The PDK used here is ASAP7 with modified .lib files: the timing, capacitance and power values were changed, while the .lef, .gds and wire RC files are unchanged. All results below are for the modified .lib, and differ from what the original PDK gives.

==> src/rtl/seq_multiply_pkg.sv <==
// seq_multiply_pkg: operand width, phase encoding and Booth pair codes
// shared by the sequential multiplier and its divider companion.
package seq_multiply_pkg;
   localparam int WIDTH = 32;
   typedef enum logic [1:0] {IDLE = 2'd0, ITER = 2'd1, RESULT = 2'd2} phase_t;
   localparam logic [1:0] BOOTH_ADD = 2'b01;
   localparam logic [1:0] BOOTH_SUB = 2'b10;
endpackage

==> src/rtl/seq_multiply_if.sv <==
// seq_multiply_if: start/done request bus shared with the divider; bit 0 of
// every vector is its MSB.
interface seq_multiply_if #(parameter int WIDTH = seq_multiply_pkg::WIDTH);
   import seq_multiply_pkg::*;
   logic start;
   logic signed_op;
   logic [0:WIDTH-1] multiplicand;
   logic [0:WIDTH-1] multiplier;
   logic [0:2*WIDTH-1] product;
   logic done;
   modport master(output start, signed_op, multiplicand, multiplier, input product, done);
   modport slave(input start, signed_op, multiplicand, multiplier, output product, done);
endinterface

==> src/rtl/seq_multiply_booth_addsub.sv <==
// seq_multiply_booth_addsub: one Booth step's add/subtract/hold as a single
// carry-in adder, acc + (m | ~m | 0) + cin.
module seq_multiply_booth_addsub
   import seq_multiply_pkg::*;
#(parameter int N = WIDTH + 1)
(
   input  logic [N-1:0] acc,
   input  logic [N-1:0] m,
   input  logic [1:0]   pair,
   output logic [N-1:0] sum
);
   logic [N-1:0] operand;
   logic cin;
   always_comb begin
      operand = pair == BOOTH_ADD ? m : pair == BOOTH_SUB ? ~m : '0;
      cin = pair == BOOTH_SUB;
      sum = acc + operand + N'(cin);
   end
endmodule

==> src/rtl/seq_multiply.sv <==
// seq_multiply: multi-cycle radix-2 Booth multiplier, WIDTH x WIDTH -> 2*WIDTH,
// signed or unsigned, fixed latency of WIDTH+2 cycles from the start edge.
module seq_multiply #(parameter int WIDTH = seq_multiply_pkg::WIDTH) (
   input logic clock,
   input logic reset,
   seq_multiply_if.slave bus
);
   import seq_multiply_pkg::*;
   localparam int N = WIDTH + 1;
   phase_t phase, phase_n;
   logic [7:0] count, count_n;
   logic [N-1:0] m, m_n, acc, acc_n, q, q_n, sum;
   logic q_m1, q_m1_n;
   logic [2*WIDTH-1:0] product, product_n;
   logic done, done_n;
   logic [WIDTH-1:0] mcand, mplier;
   assign mcand = bus.multiplicand;
   assign mplier = bus.multiplier;
   assign bus.product = product;
   assign bus.done = done;
   seq_multiply_booth_addsub #(.N(N)) addsub (
      .acc(acc),
      .m(m),
      .pair({q[0], q_m1}),
      .sum(sum)
   );
   always_ff @(posedge clock or posedge reset) begin
      if (reset) begin
         phase <= IDLE;
         count <= '0;
         m <= '0;
         acc <= '0;
         q <= '0;
         q_m1 <= 1'b0;
         product <= '0;
         done <= 1'b1;
      end else begin
         phase <= phase_n;
         count <= count_n;
         m <= m_n;
         acc <= acc_n;
         q <= q_n;
         q_m1 <= q_m1_n;
         product <= product_n;
         done <= done_n;
      end
   end
   // The one-bit extension lets a single signed Booth datapath cover both modes.
   always_comb begin
      phase_n = phase;
      count_n = count;
      m_n = m;
      acc_n = acc;
      q_n = q;
      q_m1_n = q_m1;
      product_n = product;
      done_n = done;
      case (phase)
         IDLE: if (bus.start) begin
            m_n = {bus.signed_op & mcand[WIDTH-1], mcand};
            q_n = {bus.signed_op & mplier[WIDTH-1], mplier};
            acc_n = '0;
            q_m1_n = 1'b0;
            count_n = 8'(WIDTH);
            done_n = 1'b0;
            phase_n = ITER;
         end
         ITER: begin
            {acc_n, q_n, q_m1_n} = {sum[N-1], sum, q};
            count_n = count - 8'd1;
            phase_n = count == 8'd0 ? RESULT : ITER;
         end
         RESULT: begin
            product_n = {acc[N-3:0], q};
            done_n = 1'b1;
            phase_n = IDLE;
         end
         default: begin
            done_n = 1'b1;
            phase_n = IDLE;
         end
      endcase
   end
endmodule
==> src/flat_wrapper.sv <==
// flat-port wrapper written by rule: the top's interface ports become plain ports
module seq_multiply_flat import seq_multiply_pkg::*;
#(parameter int WIDTH = seq_multiply_pkg::WIDTH)
  (clock, reset, bus_start, bus_signed_op, bus_multiplicand, bus_multiplier, bus_product, bus_done);
  seq_multiply_if #(.WIDTH(WIDTH)) bus_i ();
  input logic clock;
  input logic reset;
  input wire logic [$bits(bus_i.start)-1:0] bus_start;
  input wire logic [$bits(bus_i.signed_op)-1:0] bus_signed_op;
  input wire logic [$bits(bus_i.multiplicand)-1:0] bus_multiplicand;
  input wire logic [$bits(bus_i.multiplier)-1:0] bus_multiplier;
  output wire logic [$bits(bus_i.product)-1:0] bus_product;
  output wire logic [$bits(bus_i.done)-1:0] bus_done;
  assign bus_i.start = bus_start;
  assign bus_i.signed_op = bus_signed_op;
  assign bus_i.multiplicand = bus_multiplicand;
  assign bus_i.multiplier = bus_multiplier;
  assign bus_product = bus_i.product;
  assign bus_done = bus_i.done;
  seq_multiply #(.WIDTH(WIDTH)) u_core (.clock(clock), .reset(reset), .bus(bus_i));
endmodule
==> config.mk <==
export PLATFORM = asap7
export DESIGN_NAME = seq_multiply_flat
export DESIGN_NICKNAME = d
export VERILOG_FILES = /design/src/rtl/seq_multiply_pkg.sv /design/src/rtl/seq_multiply_if.sv /design/src/rtl/seq_multiply_booth_addsub.sv /design/src/rtl/seq_multiply.sv /design/src/flat_wrapper.sv
export SDC_FILE = /design/constraint.sdc
export NUM_CORES = 1
export LEC_CHECK = 0
export ABC_AREA = 1
export BUFFER_PORTS_ARGS = -buffer_cell BUFx2_ASAP7_75t_R
export CORE_ASPECT_RATIO = 0.8
export CORE_MARGIN = 1.2
export CORE_UTILIZATION = 55
export CORNER = TC
export CTS_CLUSTER_DIAMETER = 10
export DETAILED_ROUTE_END_ITERATION = 8
export GPL_ROUTABILITY_DRIVEN = 0
export HOLD_SLACK_MARGIN = 15.0
export PLACE_DENSITY = 0.83
export SLEW_MARGIN = 10
export SYNTH_ARGS = -nofsm -noshare
export SYNTH_HDL_FRONTEND = slang
export SYNTH_HIERARCHICAL = 1
export SYNTH_MINIMUM_KEEP_SIZE = 0
export SYNTH_SLANG_ARGS = --single-unit
export TC_NLDM_LIB_FILES = /design/modified/asap7sc7p5t_AO_RVT_TT_nldm_211120.lib /design/modified/asap7sc7p5t_INVBUF_RVT_TT_nldm_220122.lib /design/modified/asap7sc7p5t_OA_RVT_TT_nldm_211120.lib /design/modified/asap7sc7p5t_SIMPLE_RVT_TT_nldm_211120.lib /design/modified/asap7sc7p5t_SEQ_RVT_TT_nldm_220123.lib
==> constraint.sdc <==
# times in ps, capacitances in fF
create_clock -name clock -period 720 [get_ports clock]
set_input_delay 36 -clock clock [delete_from_list [all_inputs] [get_ports clock]]
set_output_delay 36 -clock clock [all_outputs]
set_load 0.5 [all_outputs]
==> asap7_excerpts/config.mk <==
# From asap7/config.mk (excerpt)
# The design's config.mk overrides what is set with ?=.
export DONT_USE_CELLS          = *x1p*_ASAP7* *xp*_ASAP7*
export DONT_USE_CELLS          += SDF* ICG*
export IO_PLACER_H             ?= M4
export IO_PLACER_V             ?= M5
export PLACE_DENSITY ?= 0.60
export MIN_ROUTING_LAYER       ?= M2
export MIN_CLK_ROUTING_LAYER   ?= M4
export MAX_ROUTING_LAYER       ?= M7
==> asap7_excerpts/tech.lef <==
# From asap7/lef/asap7_tech_1x_201209.lef (excerpt)
LAYER M2
  TYPE ROUTING ;
  DIRECTION HORIZONTAL ;
  WIDTH 0.018 ;
  PITCH 0.045 0.036 ;
END M2
LAYER M3
  TYPE ROUTING ;
  DIRECTION VERTICAL ;
  PITCH 0.036 ;
  WIDTH 0.018 ;
END M3
LAYER M4
  TYPE ROUTING ;
  DIRECTION HORIZONTAL ;
  PITCH 0.048 ;
  WIDTH 0.024 ;
END M4
LAYER M5
  TYPE ROUTING ;
  DIRECTION VERTICAL ;
  PITCH 0.048 ;
  WIDTH 0.024 ;
END M5
LAYER M6
  TYPE ROUTING ;
  DIRECTION HORIZONTAL ;
  PITCH 0.064 ;
  WIDTH 0.032 ;
END M6
LAYER M7
  TYPE ROUTING ;
  DIRECTION VERTICAL ;
  PITCH 0.064 ;
  WIDTH 0.032 ;
  TYPE ROUTING ;
  DIRECTION VERTICAL ;
END M7
# From asap7/lef/asap7sc7p5t_28_R_1x_220121a.lef (excerpt)
SITE asap7sc7p5t
  CLASS CORE ;
  SIZE 0.054 BY 0.270 ;
END asap7sc7p5t
==> asap7_excerpts/setRC.tcl <==
# From asap7/setRC.tcl (excerpt)
# Resistance in kohm and capacitance in fF, per um of wire. Final timing uses extracted values instead.
set_layer_rc -layer M2 -resistance 4.62311E-02 -capacitance 1.84542E-01
set_layer_rc -layer M3 -resistance 3.63251E-02 -capacitance 1.53955E-01
set_layer_rc -layer M4 -resistance 2.03083E-02 -capacitance 1.89434E-01
set_layer_rc -layer M5 -resistance 1.93005E-02 -capacitance 1.71593E-01
set_layer_rc -layer M6 -resistance 1.18619E-02 -capacitance 1.76146E-01
set_layer_rc -layer M7 -resistance 1.25311E-02 -capacitance 1.47030E-01
set_wire_rc -signal -resistance 3.23151E-02 -capacitance 1.73323E-01
set_wire_rc -clock -resistance 5.13971E-02 -capacitance 1.44549E-01
==> asap7_excerpts/modified/cells.lib <==
/* modified .lib (not the original values) */
/* Excerpt of the modified library that the flow read. Cells: for some kinds of gate, the type with
   the most instances after synthesis (run 1). It also covers part of the worst setup path after
   synthesis (run 1). Some of that path's arcs have their delay table, with only the index points
   near the path's slews and loads. Of an arc's conditions, only those that set its delay on the
   path are kept. The other tables are samples, cut to their first index points. All files have the
   units and conditions of the first. Other cells, attributes and tables are omitted. */
/* /design/modified/asap7sc7p5t_AO_RVT_TT_nldm_211120.lib (modified) */
library (asap7sc7p5t_AO_RVT_TT_nldm_211120) {
  delay_model : table_lookup;
  capacitive_load_unit (1,ff);
  leakage_power_unit : "1pW";
  time_unit : "1ps";
  voltage_unit : "1V";
  nom_voltage : 0.7;
  lu_table_template (delay_template_7x7_x1) {
    variable_1 : input_net_transition;
    variable_2 : total_output_net_capacitance;
  }
  cell (AO21x1_ASAP7_75t_R) {
    area : 0.08748;
    leakage_power () {
      value : 61.8798;
    }
    pin (Y) {
      direction : output;
      function : "(A1 * A2) + (B)";
      max_capacitance : 46.08;
      timing () {
        related_pin : "A2";
        timing_sense : positive_unate;
        timing_type : combinational;
        cell_fall (delay_template_7x7_x1) {
          index_1 ("10, 20");
          index_2 ("0.72, 1.44");
          values ( \
            "18.8984, 21.7071", \
            "21.7049, 24.5059" \
          );
        }
      }
    }
    pin (A1) {
      direction : input;
      capacitance : 0.517103;
      rise_capacitance : 0.517103;
      fall_capacitance : 0.509155;
    }
    pin (A2) {
      direction : input;
      capacitance : 0.530119;
      rise_capacitance : 0.530119;
      fall_capacitance : 0.529737;
    }
    pin (B) {
      direction : input;
      capacitance : 0.530785;
      rise_capacitance : 0.524994;
      fall_capacitance : 0.530785;
    }
  }
}
/* /design/modified/asap7sc7p5t_INVBUF_RVT_TT_nldm_220122.lib (modified) */
library (asap7sc7p5t_INVBUF_RVT_TT_nldm_211120) {
  lu_table_template (delay_template_7x7_x1) {
    variable_1 : input_net_transition;
    variable_2 : total_output_net_capacitance;
  }
  cell (BUFx12f_ASAP7_75t_R) {
    area : 0.26244;
    pin (Y) {
      direction : output;
      function : "A";
      max_capacitance : 368.64;
      timing () {
        related_pin : "A";
        timing_sense : positive_unate;
        timing_type : combinational;
        cell_fall (delay_template_7x7_x1) {
          index_1 ("10, 20, 40");
          index_2 ("5.76, 11.52");
          values ( \
            "16.8529, 19.0541", \
            "20.1089, 22.3021", \
            "25.6576, 27.9232" \
          );
        }
      }
    }
    pin (A) {
      direction : input;
      capacitance : 2.15545;
      rise_capacitance : 2.15545;
      fall_capacitance : 2.1541;
    }
  }
  cell (BUFx6f_ASAP7_75t_R) {
    area : 0.1458;
    leakage_power () {
      value : 437.921;
    }
    pin (Y) {
      direction : output;
      function : "A";
      max_capacitance : 184.32;
    }
    pin (A) {
      direction : input;
      capacitance : 1.10664;
      rise_capacitance : 1.10555;
      fall_capacitance : 1.10664;
    }
  }
  cell (INVx1_ASAP7_75t_R) {
    area : 0.04374;
    leakage_power () {
      value : 26.6026;
    }
    pin (Y) {
      direction : output;
      function : "!A";
      max_capacitance : 46.08;
      timing () {
        related_pin : "A";
        timing_sense : negative_unate;
        timing_type : combinational;
        cell_rise (delay_template_7x7_x1) {
          index_1 ("5, 10, 20");
          index_2 ("0.72, 1.44, 2.88, 5.76, 11.52");
          values ( \
            "4.90408, 6.98729, 11.0586, 19.1527, 35.2807", \
            "6.17655, 8.24729, 12.2922, 20.404, 36.5235", \
            "8.23117, 10.8407, 15.0269, 23.0448, 39.0797" \
          );
        }
      }
    }
    pin (A) {
      direction : input;
      capacitance : 0.595131;
      rise_capacitance : 0.595131;
      fall_capacitance : 0.594861;
    }
  }
}
/* /design/modified/asap7sc7p5t_OA_RVT_TT_nldm_211120.lib (modified) */
library (asap7sc7p5t_OA_RVT_TT_nldm_211120) {
  lu_table_template (delay_template_7x7_x1) {
    variable_1 : input_net_transition;
    variable_2 : total_output_net_capacitance;
  }
  cell (OA21x2_ASAP7_75t_R) {
    area : 0.10206;
    leakage_power () {
      value : 167.153;
    }
    pin (Y) {
      direction : output;
      function : "(A1 * B) + (A2 * B)";
      max_capacitance : 92.16;
    }
    pin (A1) {
      direction : input;
      capacitance : 0.471481;
      rise_capacitance : 0.465073;
      fall_capacitance : 0.471481;
    }
    pin (A2) {
      direction : input;
      capacitance : 0.497157;
      rise_capacitance : 0.496335;
      fall_capacitance : 0.497157;
    }
    pin (B) {
      direction : input;
      capacitance : 0.486756;
      rise_capacitance : 0.486756;
      fall_capacitance : 0.480344;
    }
  }
  cell (OAI21x1_ASAP7_75t_R) {
    area : 0.11664;
    pin (Y) {
      direction : output;
      function : "(!A1 * !A2) + (!B)";
      max_capacitance : 46.08;
      timing () {
        related_pin : "A2";
        timing_sense : negative_unate;
        timing_type : combinational;
        cell_rise (delay_template_7x7_x1) {
          index_1 ("10, 20");
          index_2 ("0.72, 1.44, 2.88");
          values ( \
            "10.0542, 12.5, 17.3576", \
            "12.1761, 14.7995, 19.6562" \
          );
        }
      }
    }
    pin (A1) {
      direction : input;
      capacitance : 0.94554;
      rise_capacitance : 0.94554;
      fall_capacitance : 0.932493;
    }
    pin (A2) {
      direction : input;
      capacitance : 0.809622;
      rise_capacitance : 0.809622;
      fall_capacitance : 0.809559;
    }
    pin (B) {
      direction : input;
      capacitance : 1.06309;
      rise_capacitance : 1.06127;
      fall_capacitance : 1.06309;
    }
  }
}
/* /design/modified/asap7sc7p5t_SIMPLE_RVT_TT_nldm_211120.lib (modified) */
library (asap7sc7p5t_SIMPLE_RVT_TT_nldm_211120) {
  lu_table_template (delay_template_7x7_x1) {
    variable_1 : input_net_transition;
    variable_2 : total_output_net_capacitance;
  }
  power_lut_template (power_template_7x7_x1) {
    variable_1 : input_transition_time;
    variable_2 : total_output_net_capacitance;
  }
  cell (AND2x2_ASAP7_75t_R) {
    area : 0.08748;
    leakage_power () {
      value : 128.816;
    }
    pin (Y) {
      direction : output;
      function : "(A * B)";
      max_capacitance : 92.16;
      timing () {
        related_pin : "A";
        timing_sense : positive_unate;
        timing_type : combinational;
        cell_rise (delay_template_7x7_x1) {
          index_1 ("5, 10");
          index_2 ("1.44, 2.88");
          values ( \
            "17.267, 20.451", \
            "18.3433, 21.5178" \
          );
        }
      }
    }
    pin (A) {
      direction : input;
      capacitance : 0.449493;
      rise_capacitance : 0.449493;
      fall_capacitance : 0.437196;
    }
    pin (B) {
      direction : input;
      capacitance : 0.489479;
      rise_capacitance : 0.489203;
      fall_capacitance : 0.489479;
    }
  }
  cell (FAx1_ASAP7_75t_R) {
    area : 0.20412;
    leakage_power () {
      value : 165.507;
    }
    pin (CON) {
      direction : output;
      function : "(!A * !B) + (!A * !CI) + (!B * !CI)";
      max_capacitance : 46.08;
      timing () {
        related_pin : "CI";
        timing_sense : negative_unate;
        timing_type : combinational;
        when : "(!A * B)";
        cell_rise (delay_template_7x7_x1) {
          index_1 ("10, 20, 40");
          index_2 ("0.72, 1.44, 2.88");
          values ( \
            "13.4484, 17.338, 24.9964", \
            "15.4705, 19.4185, 27.0665", \
            "19.7534, 23.8412, 31.4928" \
          );
        }
      }
    }
    pin (SN) {
      direction : output;
      function : "(A * B * !CI) + (A * !B * CI) + (!A * B * CI) + (!A * !B * !CI)";
      max_capacitance : 46.08;
    }
    pin (A) {
      direction : input;
      capacitance : 1.66253;
      rise_capacitance : 1.65919;
      fall_capacitance : 1.66253;
    }
    pin (B) {
      direction : input;
      capacitance : 1.81701;
      rise_capacitance : 1.81623;
      fall_capacitance : 1.81701;
    }
    pin (CI) {
      direction : input;
      capacitance : 1.35996;
      rise_capacitance : 1.35799;
      fall_capacitance : 1.35996;
    }
  }
  cell (NAND2x1_ASAP7_75t_R) {
    area : 0.08748;
    leakage_power () {
      value : 58.3907;
    }
    pin (Y) {
      direction : output;
      function : "(!A) + (!B)";
      max_capacitance : 46.08;
      internal_power () {
        related_pin : "B";
        rise_power (power_template_7x7_x1) {
          index_1 ("5, 10");
          index_2 ("0.72, 1.44, 2.88");
          values ( \
            "0.250125, 0.260074, 0.268133", \
            "0.240284, 0.24808, 0.257097" \
          );
        }
      }
    }
    pin (A) {
      direction : input;
      capacitance : 1.0793;
      rise_capacitance : 1.0793;
      fall_capacitance : 1.03983;
    }
    pin (B) {
      direction : input;
      capacitance : 1.07946;
      rise_capacitance : 1.07784;
      fall_capacitance : 1.07946;
    }
  }
  cell (NAND3x1_ASAP7_75t_R) {
    area : 0.16038;
    pin (Y) {
      direction : output;
      function : "(!A) + (!B) + (!C)";
      max_capacitance : 46.08;
      timing () {
        related_pin : "C";
        timing_sense : negative_unate;
        timing_type : combinational;
        cell_rise (delay_template_7x7_x1) {
          index_1 ("5, 10");
          index_2 ("0.72, 1.44, 2.88");
          values ( \
            "8.31186, 10.0629, 13.475", \
            "9.27165, 11.0672, 14.4992" \
          );
        }
      }
    }
    pin (A) {
      direction : input;
      capacitance : 1.41;
      rise_capacitance : 1.40881;
      fall_capacitance : 1.41;
    }
    pin (B) {
      direction : input;
      capacitance : 1.37376;
      rise_capacitance : 1.37376;
      fall_capacitance : 1.31582;
    }
    pin (C) {
      direction : input;
      capacitance : 1.31672;
      rise_capacitance : 1.31672;
      fall_capacitance : 1.2533;
    }
  }
  cell (NOR2x1_ASAP7_75t_R) {
    area : 0.08748;
    leakage_power () {
      value : 60.7265;
    }
    pin (Y) {
      direction : output;
      function : "(!A * !B)";
      max_capacitance : 46.08;
      internal_power () {
        related_pin : "B";
        rise_power (power_template_7x7_x1) {
          index_1 ("5, 10, 20");
          index_2 ("0.72, 1.44");
          values ( \
            "0.212115, 0.216272", \
            "0.205391, 0.211787", \
            "0.200773, 0.204182" \
          );
        }
      }
    }
    pin (A) {
      direction : input;
      capacitance : 1.24169;
      rise_capacitance : 1.19504;
      fall_capacitance : 1.24169;
    }
    pin (B) {
      direction : input;
      capacitance : 1.2613;
      rise_capacitance : 1.2613;
      fall_capacitance : 1.25824;
    }
  }
  cell (NOR2x2_ASAP7_75t_R) {
    area : 0.1458;
    pin (Y) {
      direction : output;
      function : "(!A * !B)";
      max_capacitance : 92.16;
      timing () {
        related_pin : "A";
        timing_sense : negative_unate;
        timing_type : combinational;
        cell_fall (delay_template_7x7_x1) {
          index_1 ("20, 40, 80");
          index_2 ("5.76, 11.52, 23.04");
          values ( \
            "13.6099, 19.6585, 31.6121", \
            "17.916, 24.1866, 36.3827", \
            "24.1509, 32.5115, 45.5312" \
          );
        }
      }
    }
    pin (A) {
      direction : input;
      capacitance : 2.39418;
      rise_capacitance : 2.30967;
      fall_capacitance : 2.39418;
    }
    pin (B) {
      direction : input;
      capacitance : 2.54303;
      rise_capacitance : 2.54303;
      fall_capacitance : 2.53396;
    }
  }
  cell (OR2x2_ASAP7_75t_R) {
    area : 0.08748;
    pin (Y) {
      direction : output;
      function : "(A) + (B)";
      max_capacitance : 92.16;
      timing () {
        related_pin : "B";
        timing_sense : positive_unate;
        timing_type : combinational;
        cell_fall (delay_template_7x7_x1) {
          index_1 ("10, 20, 40");
          index_2 ("1.44, 2.88");
          values ( \
            "17.1101, 19.541", \
            "19.3984, 21.8297", \
            "23.6189, 26.0867" \
          );
        }
      }
    }
    pin (A) {
      direction : input;
      capacitance : 0.658732;
      rise_capacitance : 0.644095;
      fall_capacitance : 0.658732;
    }
    pin (B) {
      direction : input;
      capacitance : 0.676993;
      rise_capacitance : 0.676993;
      fall_capacitance : 0.675427;
    }
  }
  cell (OR3x1_ASAP7_75t_R) {
    area : 0.08748;
    leakage_power () {
      value : 90.8836;
    }
    pin (Y) {
      direction : output;
      function : "(A) + (B) + (C)";
      max_capacitance : 46.08;
    }
    pin (A) {
      direction : input;
      capacitance : 0.768962;
      rise_capacitance : 0.768962;
      fall_capacitance : 0.766236;
    }
    pin (B) {
      direction : input;
      capacitance : 0.718981;
      rise_capacitance : 0.704266;
      fall_capacitance : 0.718981;
    }
    pin (C) {
      direction : input;
      capacitance : 0.719352;
      rise_capacitance : 0.703265;
      fall_capacitance : 0.719352;
    }
  }
  cell (TIEHIx1_ASAP7_75t_R) {
    area : 0.04374;
    leakage_power () {
      value : 0.73654;
    }
    pin (H) {
      direction : output;
      function : "1";
    }
  }
  cell (XOR2x2_ASAP7_75t_R) {
    area : 0.16038;
    leakage_power () {
      value : 138.791;
    }
    pin (Y) {
      direction : output;
      function : "(A * !B) + (!A * B)";
      max_capacitance : 92.16;
      timing () {
        related_pin : "A";
        timing_sense : positive_unate;
        timing_type : combinational;
        when : "!B";
        cell_rise (delay_template_7x7_x1) {
          index_1 ("5, 10, 20");
          index_2 ("1.44, 2.88");
          values ( \
            "18.8138, 22.0046", \
            "19.7991, 22.9876", \
            "21.6259, 24.7996" \
          );
        }
      }
    }
    pin (A) {
      direction : input;
      capacitance : 0.884004;
      rise_capacitance : 0.805581;
      fall_capacitance : 0.884004;
    }
    pin (B) {
      direction : input;
      capacitance : 0.93315;
      rise_capacitance : 0.93315;
      fall_capacitance : 0.925764;
    }
  }
}
/* /design/modified/asap7sc7p5t_SEQ_RVT_TT_nldm_220123.lib (modified) */
library (asap7sc7p5t_SEQ_RVT_TT_nldm_220123) {
  lu_table_template (delay_template_7x7) {
    variable_1 : input_net_transition;
    variable_2 : total_output_net_capacitance;
  }
  power_lut_template (passive_power_template_7x1) {
    variable_1 : input_transition_time;
  }
  cell (DFFASRHQNx1_ASAP7_75t_R) {
    area : 0.37908;
    leakage_power () {
      value : 297.212;
    }
    pin (QN) {
      direction : output;
      function : "IQN";
      max_capacitance : 46.08;
      timing () {
        related_pin : "CLK";
        timing_sense : non_unate;
        timing_type : rising_edge;
        cell_fall (delay_template_7x7) {
          index_1 ("5, 10");
          index_2 ("1.44, 2.88, 5.76");
          values ( \
            "29.0665, 33.608, 40.3227", \
            "29.929, 34.4727, 41.1872" \
          );
        }
      }
    }
    pin (CLK) {
      direction : input;
      capacitance : 0.486044;
      rise_capacitance : 0.486044;
      fall_capacitance : 0.484151;
      internal_power () {
        when : "(!D * !RESETN * !SETN * !QN)";
        rise_power (passive_power_template_7x1) {
          index_1 ("5, 10, 20");
          values ( \
            "0.323087, 0.319571, 0.313666" \
          );
        }
      }
    }
    pin (D) {
      direction : input;
      capacitance : 0.589763;
      rise_capacitance : 0.589763;
      fall_capacitance : 0.586693;
    }
    pin (RESETN) {
      direction : input;
      capacitance : 0.776779;
      rise_capacitance : 0.776779;
      fall_capacitance : 0.77419;
    }
    pin (SETN) {
      direction : input;
      capacitance : 1.13342;
      rise_capacitance : 1.1311;
      fall_capacitance : 1.13342;
    }
    ff (IQN,IQNN) {
      clear : "!SETN";
      clocked_on : "CLK";
      next_state : "!D";
      preset : "!RESETN";
    }
  }
}
Results with the modified .lib:
* Word-level counts from Yosys, hierarchy flattened
Cells that the tools add are included.
** Operators by class
- Bitwise operators :: 4
- Reduce and logical (&&, ||, !) cells :: 6
- Eq/ne operators :: 5
- Muxes and demuxes :: 14
- Add/subtract/negate cells :: 3
** Operator list (count)
- 2-to-1 mux 33 bit :: 4
- case mux 33 bit (2 select lines) :: 2
- adder 33 x 1 -> 33 bit :: 1
- adder 33 bit :: 1
- inverter 33 bit :: 1
- case mux 8 bit (2 select lines) :: 1
- zero test 8 bit :: 1
- 2-to-1 mux 8 bit :: 1
- subtractor 8 x 1 -> 8 bit (second input constant) :: 1
- AND reduction 2 bit :: 3
- equality test 2 x 1 -> 1 bit (second input constant) :: 2
- equality test 2 bit (second input constant) :: 2
- 2-to-1 mux 2 bit :: 2
- case mux 1 bit (2 select lines) :: 2
- case mux 2 bit (2 select lines) :: 1
- bitwise AND 1 bit :: 2
- zero test 2 bit :: 1
- inequality test 2 bit (second input constant) :: 1
- nonzero test 2 bit :: 1
- 2-to-1 mux 1 bit :: 1
- inverter 1 bit :: 1
** Storage, ports and cells
- Output and inout bits :: 65
- Bits in registers :: 175
- Bits of input ports :: 68
- Word-level logic and storage cells :: 40

* Logic depth before layout (Yosys ltp)
Gate-level depths: netlist (run 1).
- Depth in word-level cells :: 6
- Depth in mapped cells :: 25
- Depth with buffers taken out :: 24

* Cells and area by module
Netlist (run 1), hierarchy kept.
** Modules (own cells, without submodules)
- seq_multiply :: area each 119.935 µm², instances 1, cells each 823, seq. area each 65.960 µm²
- seq_multiply_booth_addsub :: area each 58.597 µm², instances 1, cells each 632, seq. area each 0.000 µm²

* Least setup slack after synthesis (run 1)
Ideal clock, no wire load.
- Path type :: flip-flop to flip-flop
- Start point :: register u_core.q[0]
- End point :: register u_core.acc[30]
- Data required time :: 715.8 ps
- Stages on the path, launching flop included :: 23
- Buffers on the path :: 1
- Slack :: 405.8 ps
- Arrival time :: 310.1 ps
- Period minus slack after synthesis :: 314.2 ps
- Setup time :: 4.2 ps
- Cells stage by stage :: DFFASRHQNx1 -> INVx1 -> NOR2x2 -> BUFx12f -> AO21x1 -> FAx1 -> INVx1 -> OR2x2 -> NAND3x1 -> NAND2x1 -> NAND2x1 -> NAND2x1 -> INVx1 -> NOR2x1 -> OAI21x1 -> NAND2x1 -> NAND2x1 -> NAND2x2 -> NAND2x1 -> NAND2x1 -> NAND2x2 -> NAND2x2 -> AO21x1
** On the way
- Cells in the longest elaborated chain, start to end :: 6
- Elaborated cells between the ends (all ways) :: 7
- Classes of those cells :: 2 x add/sub; 2 x eq/ne; 3 x mux
** RTL lines
- start: declaration :: line seq_multiply.sv:12 : logic [N-1:0] m, m_n, acc, acc_n, q, q_n, sum;
- start signal: assignment :: line seq_multiply.sv:42 : q <= q_n;
- equality test 2 bit :: line seq_multiply_booth_addsub.sv:15, seq_multiply_booth_addsub.sv:16
- 2-to-1 mux 33 bit (2 in a row) :: line seq_multiply_booth_addsub.sv:15 : operand = pair == BOOTH_ADD ? m : pair == BOOTH_SUB ? ~m : '0;
- adder 33 bit :: line seq_multiply_booth_addsub.sv:17 : sum = acc + operand + N'(cin);
- adder 33 x 1 -> 33 bit * :: line seq_multiply_booth_addsub.sv:17
- net u_core.sum[31] :: line seq_multiply.sv:12
- case mux 33 bit (2 select lines) * :: line seq_multiply.sv:58 : case (phase)
- end signal: assignment :: line seq_multiply.sv:41 : acc <= acc_n;
- end: declaration :: line seq_multiply.sv:12
Mark *: on every way through the listed nets, which the timed path passes. The rest lies on a longest branch.
A chain may end at the register's enable or synchronous reset.

* Final worst setup path (run 1)
- Start point :: register u_core.phase[0]
- End point :: register u_core.m[32]
** On the way
- Cells in the longest elaborated chain, start to end :: 2
** RTL lines
- start: declaration :: line seq_multiply.sv:10 : phase_t phase, phase_n;
- start signal: assignment :: line seq_multiply.sv:38 : phase <= phase_n;
- zero test 2 bit :: line seq_multiply.sv:58
- AND reduction 2 bit (no source line)
- end signal: assignment :: line seq_multiply.sv:40 : m <= m_n;
- end: declaration :: line seq_multiply.sv:12
No other way between the ends.

* The excerpt's cells in the synthesized netlist (run 1)
** Cells by type
- NAND2x1 :: count 359, area 31.405 µm²
- INVx1 :: count 288, area 12.597 µm²
- NOR2x1 :: count 181, area 15.834 µm²
- DFFASRHQNx1 :: count 174, area 65.960 µm²
- AO21x1 :: count 107, area 9.360 µm²
- NAND3x1 :: count 64, area 10.264 µm²
- OA21x2 :: count 41, area 4.184 µm²
- OAI21x1 :: count 32, area 3.732 µm²
- OR3x1 :: count 32, area 2.799 µm²
- XOR2x2 :: count 18, area 2.887 µm²
- BUFx6f :: count 14, area 2.041 µm²
- OR2x2 :: count 8, area 0.700 µm²
- BUFx12f :: count 7, area 1.837 µm²
- AND2x2 :: count 7, area 0.612 µm²
- NOR2x2 :: count 5, area 0.729 µm²
- FAx1 :: count 2, area 0.408 µm²
- TIEHIx1 :: count 1, area 0.044 µm²
- types not in the excerpt (17) :: count 115, area 13.137 µm²
- total :: count 1455, area 178.532 µm²

* Slew, load and delay along the worst setup path after synthesis (run 1)
Ideal clock, no wire load.
** Start of the path
- Path type :: flip-flop to flip-flop
- Launch clock arrival :: 0.0 ps
** Arc by arc
- DFFASRHQNx1 :: arc CLK -> QN, edge in and out rise -> fall, input transition 0.0 ps, fanout 3, load 2.67 fF, cell delay 32.1 ps
- INVx1 :: arc A -> Y, edge in and out fall -> rise, input transition 18.3 ps, fanout 5, load 7.57 fF, cell delay 27.7 ps
- NOR2x2 :: arc A -> Y, edge in and out rise -> fall, input transition 48.6 ps, fanout 7, load 9.71 fF, cell delay 23.9 ps
- BUFx12f :: arc A -> Y, edge in and out fall -> fall, input transition 28.6 ps, fanout 10, load 10.84 fF, cell delay 24.5 ps
- AO21x1 :: arc A2 -> Y, edge in and out fall -> fall, input transition 11.4 ps, fanout 1, load 1.36 fF, cell delay 21.8 ps
- FAx1 :: arc CI -> CON, edge in and out fall -> rise, input transition 13.0 ps, fanout 1, load 0.60 fF, cell delay 13.4 ps
- INVx1 :: arc A -> Y, edge in and out rise -> fall, input transition 22.0 ps, fanout 3, load 3.11 fF, cell delay 14.1 ps
- OR2x2 :: arc B -> Y, edge in and out fall -> fall, input transition 17.7 ps, fanout 1, load 1.25 fF, cell delay 18.5 ps
- NAND3x1 :: arc C -> Y, edge in and out fall -> rise, input transition 7.5 ps, fanout 1, load 1.08 fF, cell delay 9.7 ps
- NAND2x1 :: arc B -> Y, edge in and out rise -> fall, input transition 12.9 ps, fanout 1, load 1.08 fF, cell delay 5.7 ps
- NAND2x1 :: arc B -> Y, edge in and out fall -> rise, input transition 6.7 ps, fanout 1, load 1.08 fF, cell delay 6.1 ps
- NAND2x1 :: arc B -> Y, edge in and out rise -> fall, input transition 10.1 ps, fanout 3, load 2.48 fF, cell delay 7.7 ps
- INVx1 :: arc A -> Y, edge in and out fall -> rise, input transition 12.0 ps, fanout 1, load 1.20 fF, cell delay 8.0 ps
- NOR2x1 :: arc A -> Y, edge in and out rise -> fall, input transition 10.0 ps, fanout 2, load 2.07 fF, cell delay 9.6 ps
- OAI21x1 :: arc A2 -> Y, edge in and out fall -> rise, input transition 12.5 ps, fanout 1, load 1.08 fF, cell delay 11.8 ps
- NAND2x1 :: arc B -> Y, edge in and out rise -> fall, input transition 16.2 ps, fanout 3, load 3.37 fF, cell delay 10.4 ps
- NAND2x1 :: arc B -> Y, edge in and out fall -> rise, input transition 14.5 ps, fanout 1, load 2.22 fF, cell delay 10.4 ps
- NAND2x2 :: arc B -> Y, edge in and out rise -> fall, input transition 15.6 ps, fanout 3, load 3.60 fF, cell delay 7.6 ps
- NAND2x1 :: arc B -> Y, edge in and out fall -> rise, input transition 9.4 ps, fanout 2, load 2.49 fF, cell delay 10.0 ps
- NAND2x1 :: arc B -> Y, edge in and out rise -> fall, input transition 16.6 ps, fanout 1, load 2.22 fF, cell delay 8.4 ps
- NAND2x2 :: arc B -> Y, edge in and out fall -> rise, input transition 10.8 ps, fanout 1, load 2.22 fF, cell delay 7.1 ps
- NAND2x2 :: arc B -> Y, edge in and out rise -> fall, input transition 10.6 ps, fanout 1, load 0.51 fF, cell delay 4.0 ps
- AO21x1 :: arc A1 -> Y, edge in and out fall -> fall, input transition 4.0 ps, fanout 1, load 0.59 fF, cell delay 17.5 ps
** End of the path
- Arrival time :: 310.1 ps
- Data required time :: 715.8 ps
- Slack :: 405.8 ps

Results with the modified .lib:
==> results of run 1 <==
## final cells by class
type / instances / area, sq um / area share
Clock inverter: 8 / 1.44 / 0.00675
Multi-Input combinational cell: 925 / 92.6 / 0.433
Clock buffer: 23 / 4.84 / 0.0226
Tap cell: 118 / 3.44 / 0.0161
Tie cell: 174 / 7.61 / 0.0356
Timing Repair Buffer: 324 / 23.8 / 0.111
Inverter: 310 / 14.1 / 0.0659
Sequential cell: 174 / 66.0 / 0.309
## Yosys cell counts (8+ instances only)
master and instances:
DFFASRHQNx1_ASAP7_75t_R 174, INVx1_ASAP7_75t_R 288, AO21x2_ASAP7_75t_R 8, AOI21x1_ASAP7_75t_R 10
OR3x1_ASAP7_75t_R 32, OAI21x1_ASAP7_75t_R 32, NAND3x1_ASAP7_75t_R 64, NOR2x1_ASAP7_75t_R 181
NAND2x1_ASAP7_75t_R 359, BUFx6f_ASAP7_75t_R 14, OR2x2_ASAP7_75t_R 8, NAND2x2_ASAP7_75t_R 36
BUFx3_ASAP7_75t_R 8, BUFx2_ASAP7_75t_R 12, OA21x2_ASAP7_75t_R 41, AO21x1_ASAP7_75t_R 107
INVx2_ASAP7_75t_R 14, XOR2x2_ASAP7_75t_R 18
## final timing paths
path	to	depth (start not counted)	slack [ps]
setup / recovery	u_core/m[32]	9	356
max in group asynchronous	u_core/bus.done	3	549
setup reg to reg	u_core/m[32]	9	356
hold / removal	u_core/bus.product[19]	2	9
hold reg to reg	u_core/q_m1	1	30
min in group clock	u_core/q[15]	5	17
## layer usage
layer	vias up	GRT usage	wire (microns)
M3	722	0.205	1680
M6	0	0	0
M5	0	0.0230	111
M1	5078	-	-
M2	6970	0.269	1450
M4	113	0.0309	401
M7	-	0	0
## power groups by stage
| stage | Sequential, mW | Clock, mW | Combinational (mW) |
|---|---|---|---|
| finish | 0.237 | 0.278 | 0.0347 |
| global route | 0.236 | 0.288 | 0.0370 |
| CTS | 0.237 | 0.278 | 0.0340 |
| detailed placement | 0.243 | 0 | 0.0216 |
| global placement | 0.243 | 0 | 0.0216 |
| floorplan | 0.244 | 0 | 0.0125 |
## stage by stage
stage / hold slack, ps / worst slack, ps
3_3_place_gp: 28.9 / 372
5_1_grt: 16.7 / 348
2_1_floorplan: 28.2 / 247
4_1_cts: 15.0 / 362
6_report: 8.93 / 356
3_5_place_dp: 30.1 / 364
## flip-flops by register name (all words and copies together) (netlist names)
register	count
u_core/acc	32
u_core/bus.done	1
u_core/bus.product	64
u_core/count	8
u_core/m	33
u_core/phase	2
u_core/q	33
u_core/q_m1	1
## cells by family (layout without fill, tap and decap cells)
kind of cell / count (synthesis) / after routing / share of synthesized area
XOR/XNOR: 23 / 23 / 0.0210
adder cells (fa/ha/maj): 3 / 3 / 0.00302
buffers and inverters: 355 / 665 / 0.112
flip-flops: 174 / 174 / 0.369
AO/OA/AOI/OAI: 200 / 200 / 0.110
AND/OR/NAND/NOR: 699 / 699 / 0.385
other: 1 / 174 / 0.000245
## worst max-delay path, delay by kind of cell, from the launching register on
kind	cells	cell delay, ps
AO/OA/AOI/OAI	1	8
buffers and inverters	5	187
flip-flops	1	53
AND/OR/NAND/NOR	3	70
## cells in the final DEF, fill, tap and decap left out, types with 5 or more instances in the layout
cell type                synthesis  layout
NAND2x2_ASAP7_75t_R             36      36
INVx1_ASAP7_75t_R              288     287
OA21x2_ASAP7_75t_R              41      41
AO21x1_ASAP7_75t_R             107     107
AOI21x1_ASAP7_75t_R             10      10
NAND3x1_ASAP7_75t_R             64      64
XOR2x2_ASAP7_75t_R              18      18
BUFx2_ASAP7_75t_R               12     319
NOR2x2_ASAP7_75t_R               5       5
TIEHIx1_ASAP7_75t_R              1     174
INVx3_ASAP7_75t_R                5       8
AND2x2_ASAP7_75t_R               7       7
BUFx10_ASAP7_75t_R               0      16
NAND2x1_ASAP7_75t_R            359     359
AO21x2_ASAP7_75t_R               8       8
DFFASRHQNx1_ASAP7_75t_R        174     174
INVx2_ASAP7_75t_R               14      14
OAI21x1_ASAP7_75t_R             32      32
INVx4_ASAP7_75t_R                3       5
OR3x1_ASAP7_75t_R               32      32
OR2x2_ASAP7_75t_R                8       8
NOR2x1_ASAP7_75t_R             181     181
==> impl_metrics.ini, run 1 <==
[outcome]
status = finished clean

[synth]
synthesis.yosys.warnings = 34
synthArstFlopShare = 1.00
post_synth_instance_area_sq_um = 179
netlist_instances = 1455
cell_type_with_the_largest_total_area_after_synthesis = DFFASRHQNx1_ASAP7_75t_R
synthDistinctLibCells = 34
ys_seq_elements = 174
synth_top_cell_area_share = 0.369
syn-mean-instance-area_sq_um = 0.123
yosysSeqAreaShare = 0.369
synth-main-ff-cell = DFFASRHQNx1_ASAP7_75t_R
synthTopCellsByArea = DFFASRHQNx1_ASAP7_75t_R 37%, NAND2x1_ASAP7_75t_R 18%, NOR2x1_ASAP7_75t_R 8.9%

[routing]
wl_per_cell_microns = 1.78
drt-pass1-iter-count = 4
drtIter0Drc = 280
drt.antenna.violating_nets = 0
via_to_cell_ratio = 6.27
route.vias.total = 12900
totalWireLength_microns = 3650
drt_drc_violations_left = 0

[power_and_ir_drop]
power.combinational.fraction = 0.063
pwr_density_cell_nw_per_um2 = 2570
part_of_the_total_power_dissipated_in_the_clock_network = 0.506
total_leakage_power_nw = 155
total_switching_power_mw = 0.139
report.power.total_mw = 0.549
p_sw_frac = 0.253
vdd_drop_max_uv = 1910
cell_internal_pwr_mw = 0.410
share_seq_of_total_power = 0.431

[clock_network]
tritoncts_num_sinks = 174
cts-root-to-sink-buffers = 2
clk_root_buffer_cell = BUFx4_ASAP7_75t_R
clock_tree_from_tritoncts = done
cts-htree-levels = 4
ctsResizeCount = 0
worstSkewPairLatency_ps = 78
cts_made_buffers = 17
cts_post_setup_buffers_inserted = 0
ctsHoldBuffers = 183
clk_pin_slew_worst_paths_ps = 16

[grt]
via_count_of_the_first_global_routing_pass = 12200
wire_length_of_the_first_global_routing_pass_microns = 5870
global_route.overflow_total = 0
globalRouteTotalUtil = 0.107
grt_max_degree = 125

[die]
floorplan.die.width_microns = 22.5
height_of_the_die_microns = 18.5
die-area_sq_um = 417
floorplan.initialDensity = 0.558
placementRows = 59
io_pins = 133
core_outline_area_sq_um = 320

[min_path]
hp-class = input port to async pin

[timing]
final_period_minus_worst_setup_slack_ps = 364
relSlewSlack = 0.193
timing_worst_slew_pin_value_ps = 258
fin_crit_sh = 0.505
finalSetupViolations = 0
final-max-slew-violation-count = 0
grt_setup_unrepaired = false
max_freq_mhz = 2750
finalHoldViolations = 0
totalNegativeSetupSlack_ps = 0
skew_ps = 5.79

[setup_path]
worstPathRequired_ps = 791
path_max_fanout = 62
r2r-start = u_core/phase[0]
critical-path-top-cell-by-count = BUFx2_ASAP7_75t_R
crit_start = u_core/phase[0]
cpMaxStageDelayCell = BUFx3_ASAP7_75t_R
cp.arrival_ps = 435
critPathMaxStageDelay_ps = 86
crit_path_cell_trace = INVx4 > NOR2x2 > INVx2 > BUFx3 > NOR2x1 > NAND2x1 > BUFx2 > OAI21x1 > BUFx2
cp-end-kind = flop
timing_worst_setup_path_type = flop to flop
sort_of_element_at_the_start_of_the_critical_path = flop

[place]
port_buffers = 132
placed_wire_length_estimate_microns = 2710
placed_area_sq_um = 194
placed_cells = 1839

[finish]
final_cells = 2056
num-fill-cells = 1717
area.growth.synth_to_final_pct = 19.7
finish.net_count = 1996
final_layout_size_suffix_gt1_frac = 0.262
layout.cell_area.non_filler_sq_um = 214
fin_util = 0.668
antennaDiodeCount = 0

[job]
maxCapViolCount = 0
No activity file was read; power rests on OpenSTA's default activity.
==> run 2, diff against run 1 <==
==> constraint.sdc (replaced) <==
# times in ps, capacitances in fF
create_clock -name clock -period 355 [get_ports clock]
set_input_delay 17.75 -clock clock [delete_from_list [all_inputs] [get_ports clock]]
set_output_delay 17.75 -clock clock [all_outputs]
set_load 0.5 [all_outputs]
Results with the modified .lib:
==> impl_metrics.ini, run 2 (synthesis gave the netlist of run 1 again) <==
[routing]
drt.antenna.violating_nets = 0
route.vias.total = 13500
drtIter0Drc = 201
wl_per_cell_microns = 1.74
via_to_cell_ratio = 6.25
totalWireLength_microns = 3750
routed-wl-m3_microns = 1780
drt-m2-wl_microns = 1410
drt-pass1-iter-count = 4
m4_length_microns = 444
drt_drc_violations_left = 0

[clock_network]
ctsResizeCount = 0
clock_tree_from_tritoncts = done
tritoncts_num_sinks = 174
cts-htree-levels = 4
worstSkewPairLatency_ps = 79
clk_pin_slew_worst_paths_ps = 18
clk_root_buffer_cell = BUFx4_ASAP7_75t_R
cts-root-to-sink-buffers = 2
cts_made_buffers = 17

[timing]
max_freq_mhz = 3090
fin_crit_sh = 0.912
final_critical_path_setup_slack_ps = 31.3
grt_setup_unrepaired = false
totalNegativeSetupSlack_ps = 0
finalHoldViolations = 0
relSlewSlack = 0.525
finalSetupViolations = 0
timing_worst_slew_pin_value_ps = 152
final-max-slew-violation-count = 0
worst_hold_slack_ps = 18.9
final_period_minus_worst_setup_slack_ps = 324
skew_ps = 6.70

[grt]
via_count_of_the_first_global_routing_pass = 12500
grt_max_degree = 58
groute.layer.m4.usage = 0.0302
global_route.overflow_total = 0
grt-busiest-layer = M2
globalRouteTotalUtil = 0.111
grtUsagem2 = 0.274
wire_length_of_the_first_global_routing_pass_microns = 6040
grt_use_m3 = 0.216

[finish]
final_cells = 2154
mostFrequentLayoutCells = 407 x BUFx2_ASAP7_75t_R, 359 x NAND2x1_ASAP7_75t_R, 287 x INVx1_ASAP7_75t_R, 181 x NOR2x1_ASAP7_75t_R
final_common_cell = BUFx2_ASAP7_75t_R
largest_register_ffs = 64
finish.net_count = 2093
largestRegisters = u_core/bus.product (64), u_core/m (33), u_core/q (33)
antennaDiodeCount = 0
top_register = u_core/bus.product
num-fill-cells = 1636
final_layout_size_suffix_gt1_frac = 0.298
area.growth.synth_to_final_pct = 23.9
layout.cell_area.non_filler_sq_um = 221

[power_and_ir_drop]
p_sw_frac = 0.260
part_of_the_total_power_dissipated_in_the_clock_network = 0.495
cell_internal_pwr_mw = 0.821
power.combinational.fraction = 0.072
total_leakage_power_nw = 167
share_seq_of_total_power = 0.433
total_switching_power_mw = 0.288
vdd_drop_max_uv = 4010
pwr_density_cell_nw_per_um2 = 5010

[die]
placementRows = 59
height_of_the_die_microns = 18.5
die-area_sq_um = 417
floorplan.die.width_microns = 22.5
floorplan.initialDensity = 0.558
core_outline_area_sq_um = 320
io_pins = 133

[place]
placed_cells = 1849
placed_area_sq_um = 195
placed_wire_length_estimate_microns = 2730
port_buffers = 132
preCtsSetupSlack_ps = 37.5

[setup_path]
path_max_fanout = 11
timing_worst_setup_path_type = flop to flop
sort_of_element_at_the_start_of_the_critical_path = flop
cp.arrival_ps = 390
worstPathRequired_ps = 421
cp-end-kind = flop

[outcome]
status = finished clean

[min_path]
hp-class = input port to async pin

[job]
maxCapViolCount = 0
==> run 2: cell count changes in the layout (fill, tap and decap cells not counted), sizes merged <==
| cell | before | now |
|---|---|---|
| BUF | 347 | 443 |
| INV | 315 | 317 |
==> run 2: metrics by stage <==
| step | total power, mW | utilization |
|---|---|---|
| 4_1_cts | 1.11 | 0.691 |
| 3_3_place_gp | 0.536 | 0.610 |
| 2_1_floorplan | 0.518 | - |
| 3_5_place_dp | 0.536 | 0.610 |
| 5_1_grt | 1.13 | 0.691 |
| 6_report | 1.11 | 0.691 |
==> run 2: area by class of cell <==
| class | count | area [sq um] | share of cell area |
|---|---|---|---|
| tie cells | 174 | 7.61 | 0.0344 |
| clock inverters | 10 | 1.65 | 0.00745 |
| clock buffers | 22 | 4.48 | 0.0202 |
| inverters | 310 | 14.1 | 0.0637 |
| repair buffers | 421 | 31.4 | 0.142 |
| multi-input cells | 925 | 92.6 | 0.418 |
| well taps | 118 | 3.44 | 0.0156 |
| flip-flops and latches | 174 | 66.0 | 0.298 |
==> run 2: repair_timing <==
action | in CTS | in global routing
hold buffers | 273 | 0
setup buffers | 0 | 0
endpoints found under the hold margin | 143 | 0
==> run 2: power by group through the flow <==
stage	Sequential (mW)	Combinational [mW]	Clock [mW]
after global placement	0.492	0.0439	0
final	0.480	0.0799	0.549
after global routing	0.479	0.0848	0.570
after CTS	0.480	0.0783	0.552
after floorplan	0.493	0.0254	0
after detailed placement	0.492	0.0440	0
==> run 2: path summary, 6_finish.rpt <==
kind / startpoint / to / slack, ps / depth (start not counted)
worst min register to register: u_core/q_m1 / u_core/q_m1 / 29 / 1
worst max-delay path: u_core/q[0] / u_core/acc[23] / 31 / 19
min in group clock: bus_multiplier[12] / u_core/q[12] / 20 / 7
worst min-delay path: reset / u_core/bus.product[29] / 19 / 5
worst max register to register: u_core/q[0] / u_core/acc[23] / 31 / 19
max in group asynchronous: reset / u_core/q[18] / 252 / 6
==> run 2: layer usage <==
| layer | vias to the layer above | share of wire |
|---|---|---|
| M2 | 7230 | 0.38 |
| M5 | 0 | 0.028 |
| M6 | 0 | 0 |
| M1 | 5272 | - |
| M4 | 111 | 0.12 |
| M7 | - | 0 |
| M3 | 857 | 0.48 |
==> run 2: critical path, cell delays in order (launching register included) <==
cell and delay (ps):
DFFASRHQNx1_ASAP7_75t_R 35, INVx1_ASAP7_75t_R 28, INVx2_ASAP7_75t_R 18, NOR2x2_ASAP7_75t_R 25, BUFx6f_ASAP7_75t_R 30, NAND2x1_ASAP7_75t_R 8
NAND2x1_ASAP7_75t_R 9, OR2x2_ASAP7_75t_R 16, NAND2x1_ASAP7_75t_R 5, INVx1_ASAP7_75t_R 14, NAND2x1_ASAP7_75t_R 13, NOR2x1_ASAP7_75t_R 13
AND2x2_ASAP7_75t_R 21, OAI21x1_ASAP7_75t_R 9, NAND2x1_ASAP7_75t_R 13, NAND2x1_ASAP7_75t_R 10, NAND2x1_ASAP7_75t_R 8, NAND2x1_ASAP7_75t_R 7
NAND2x1_ASAP7_75t_R 6, AO21x1_ASAP7_75t_R 17
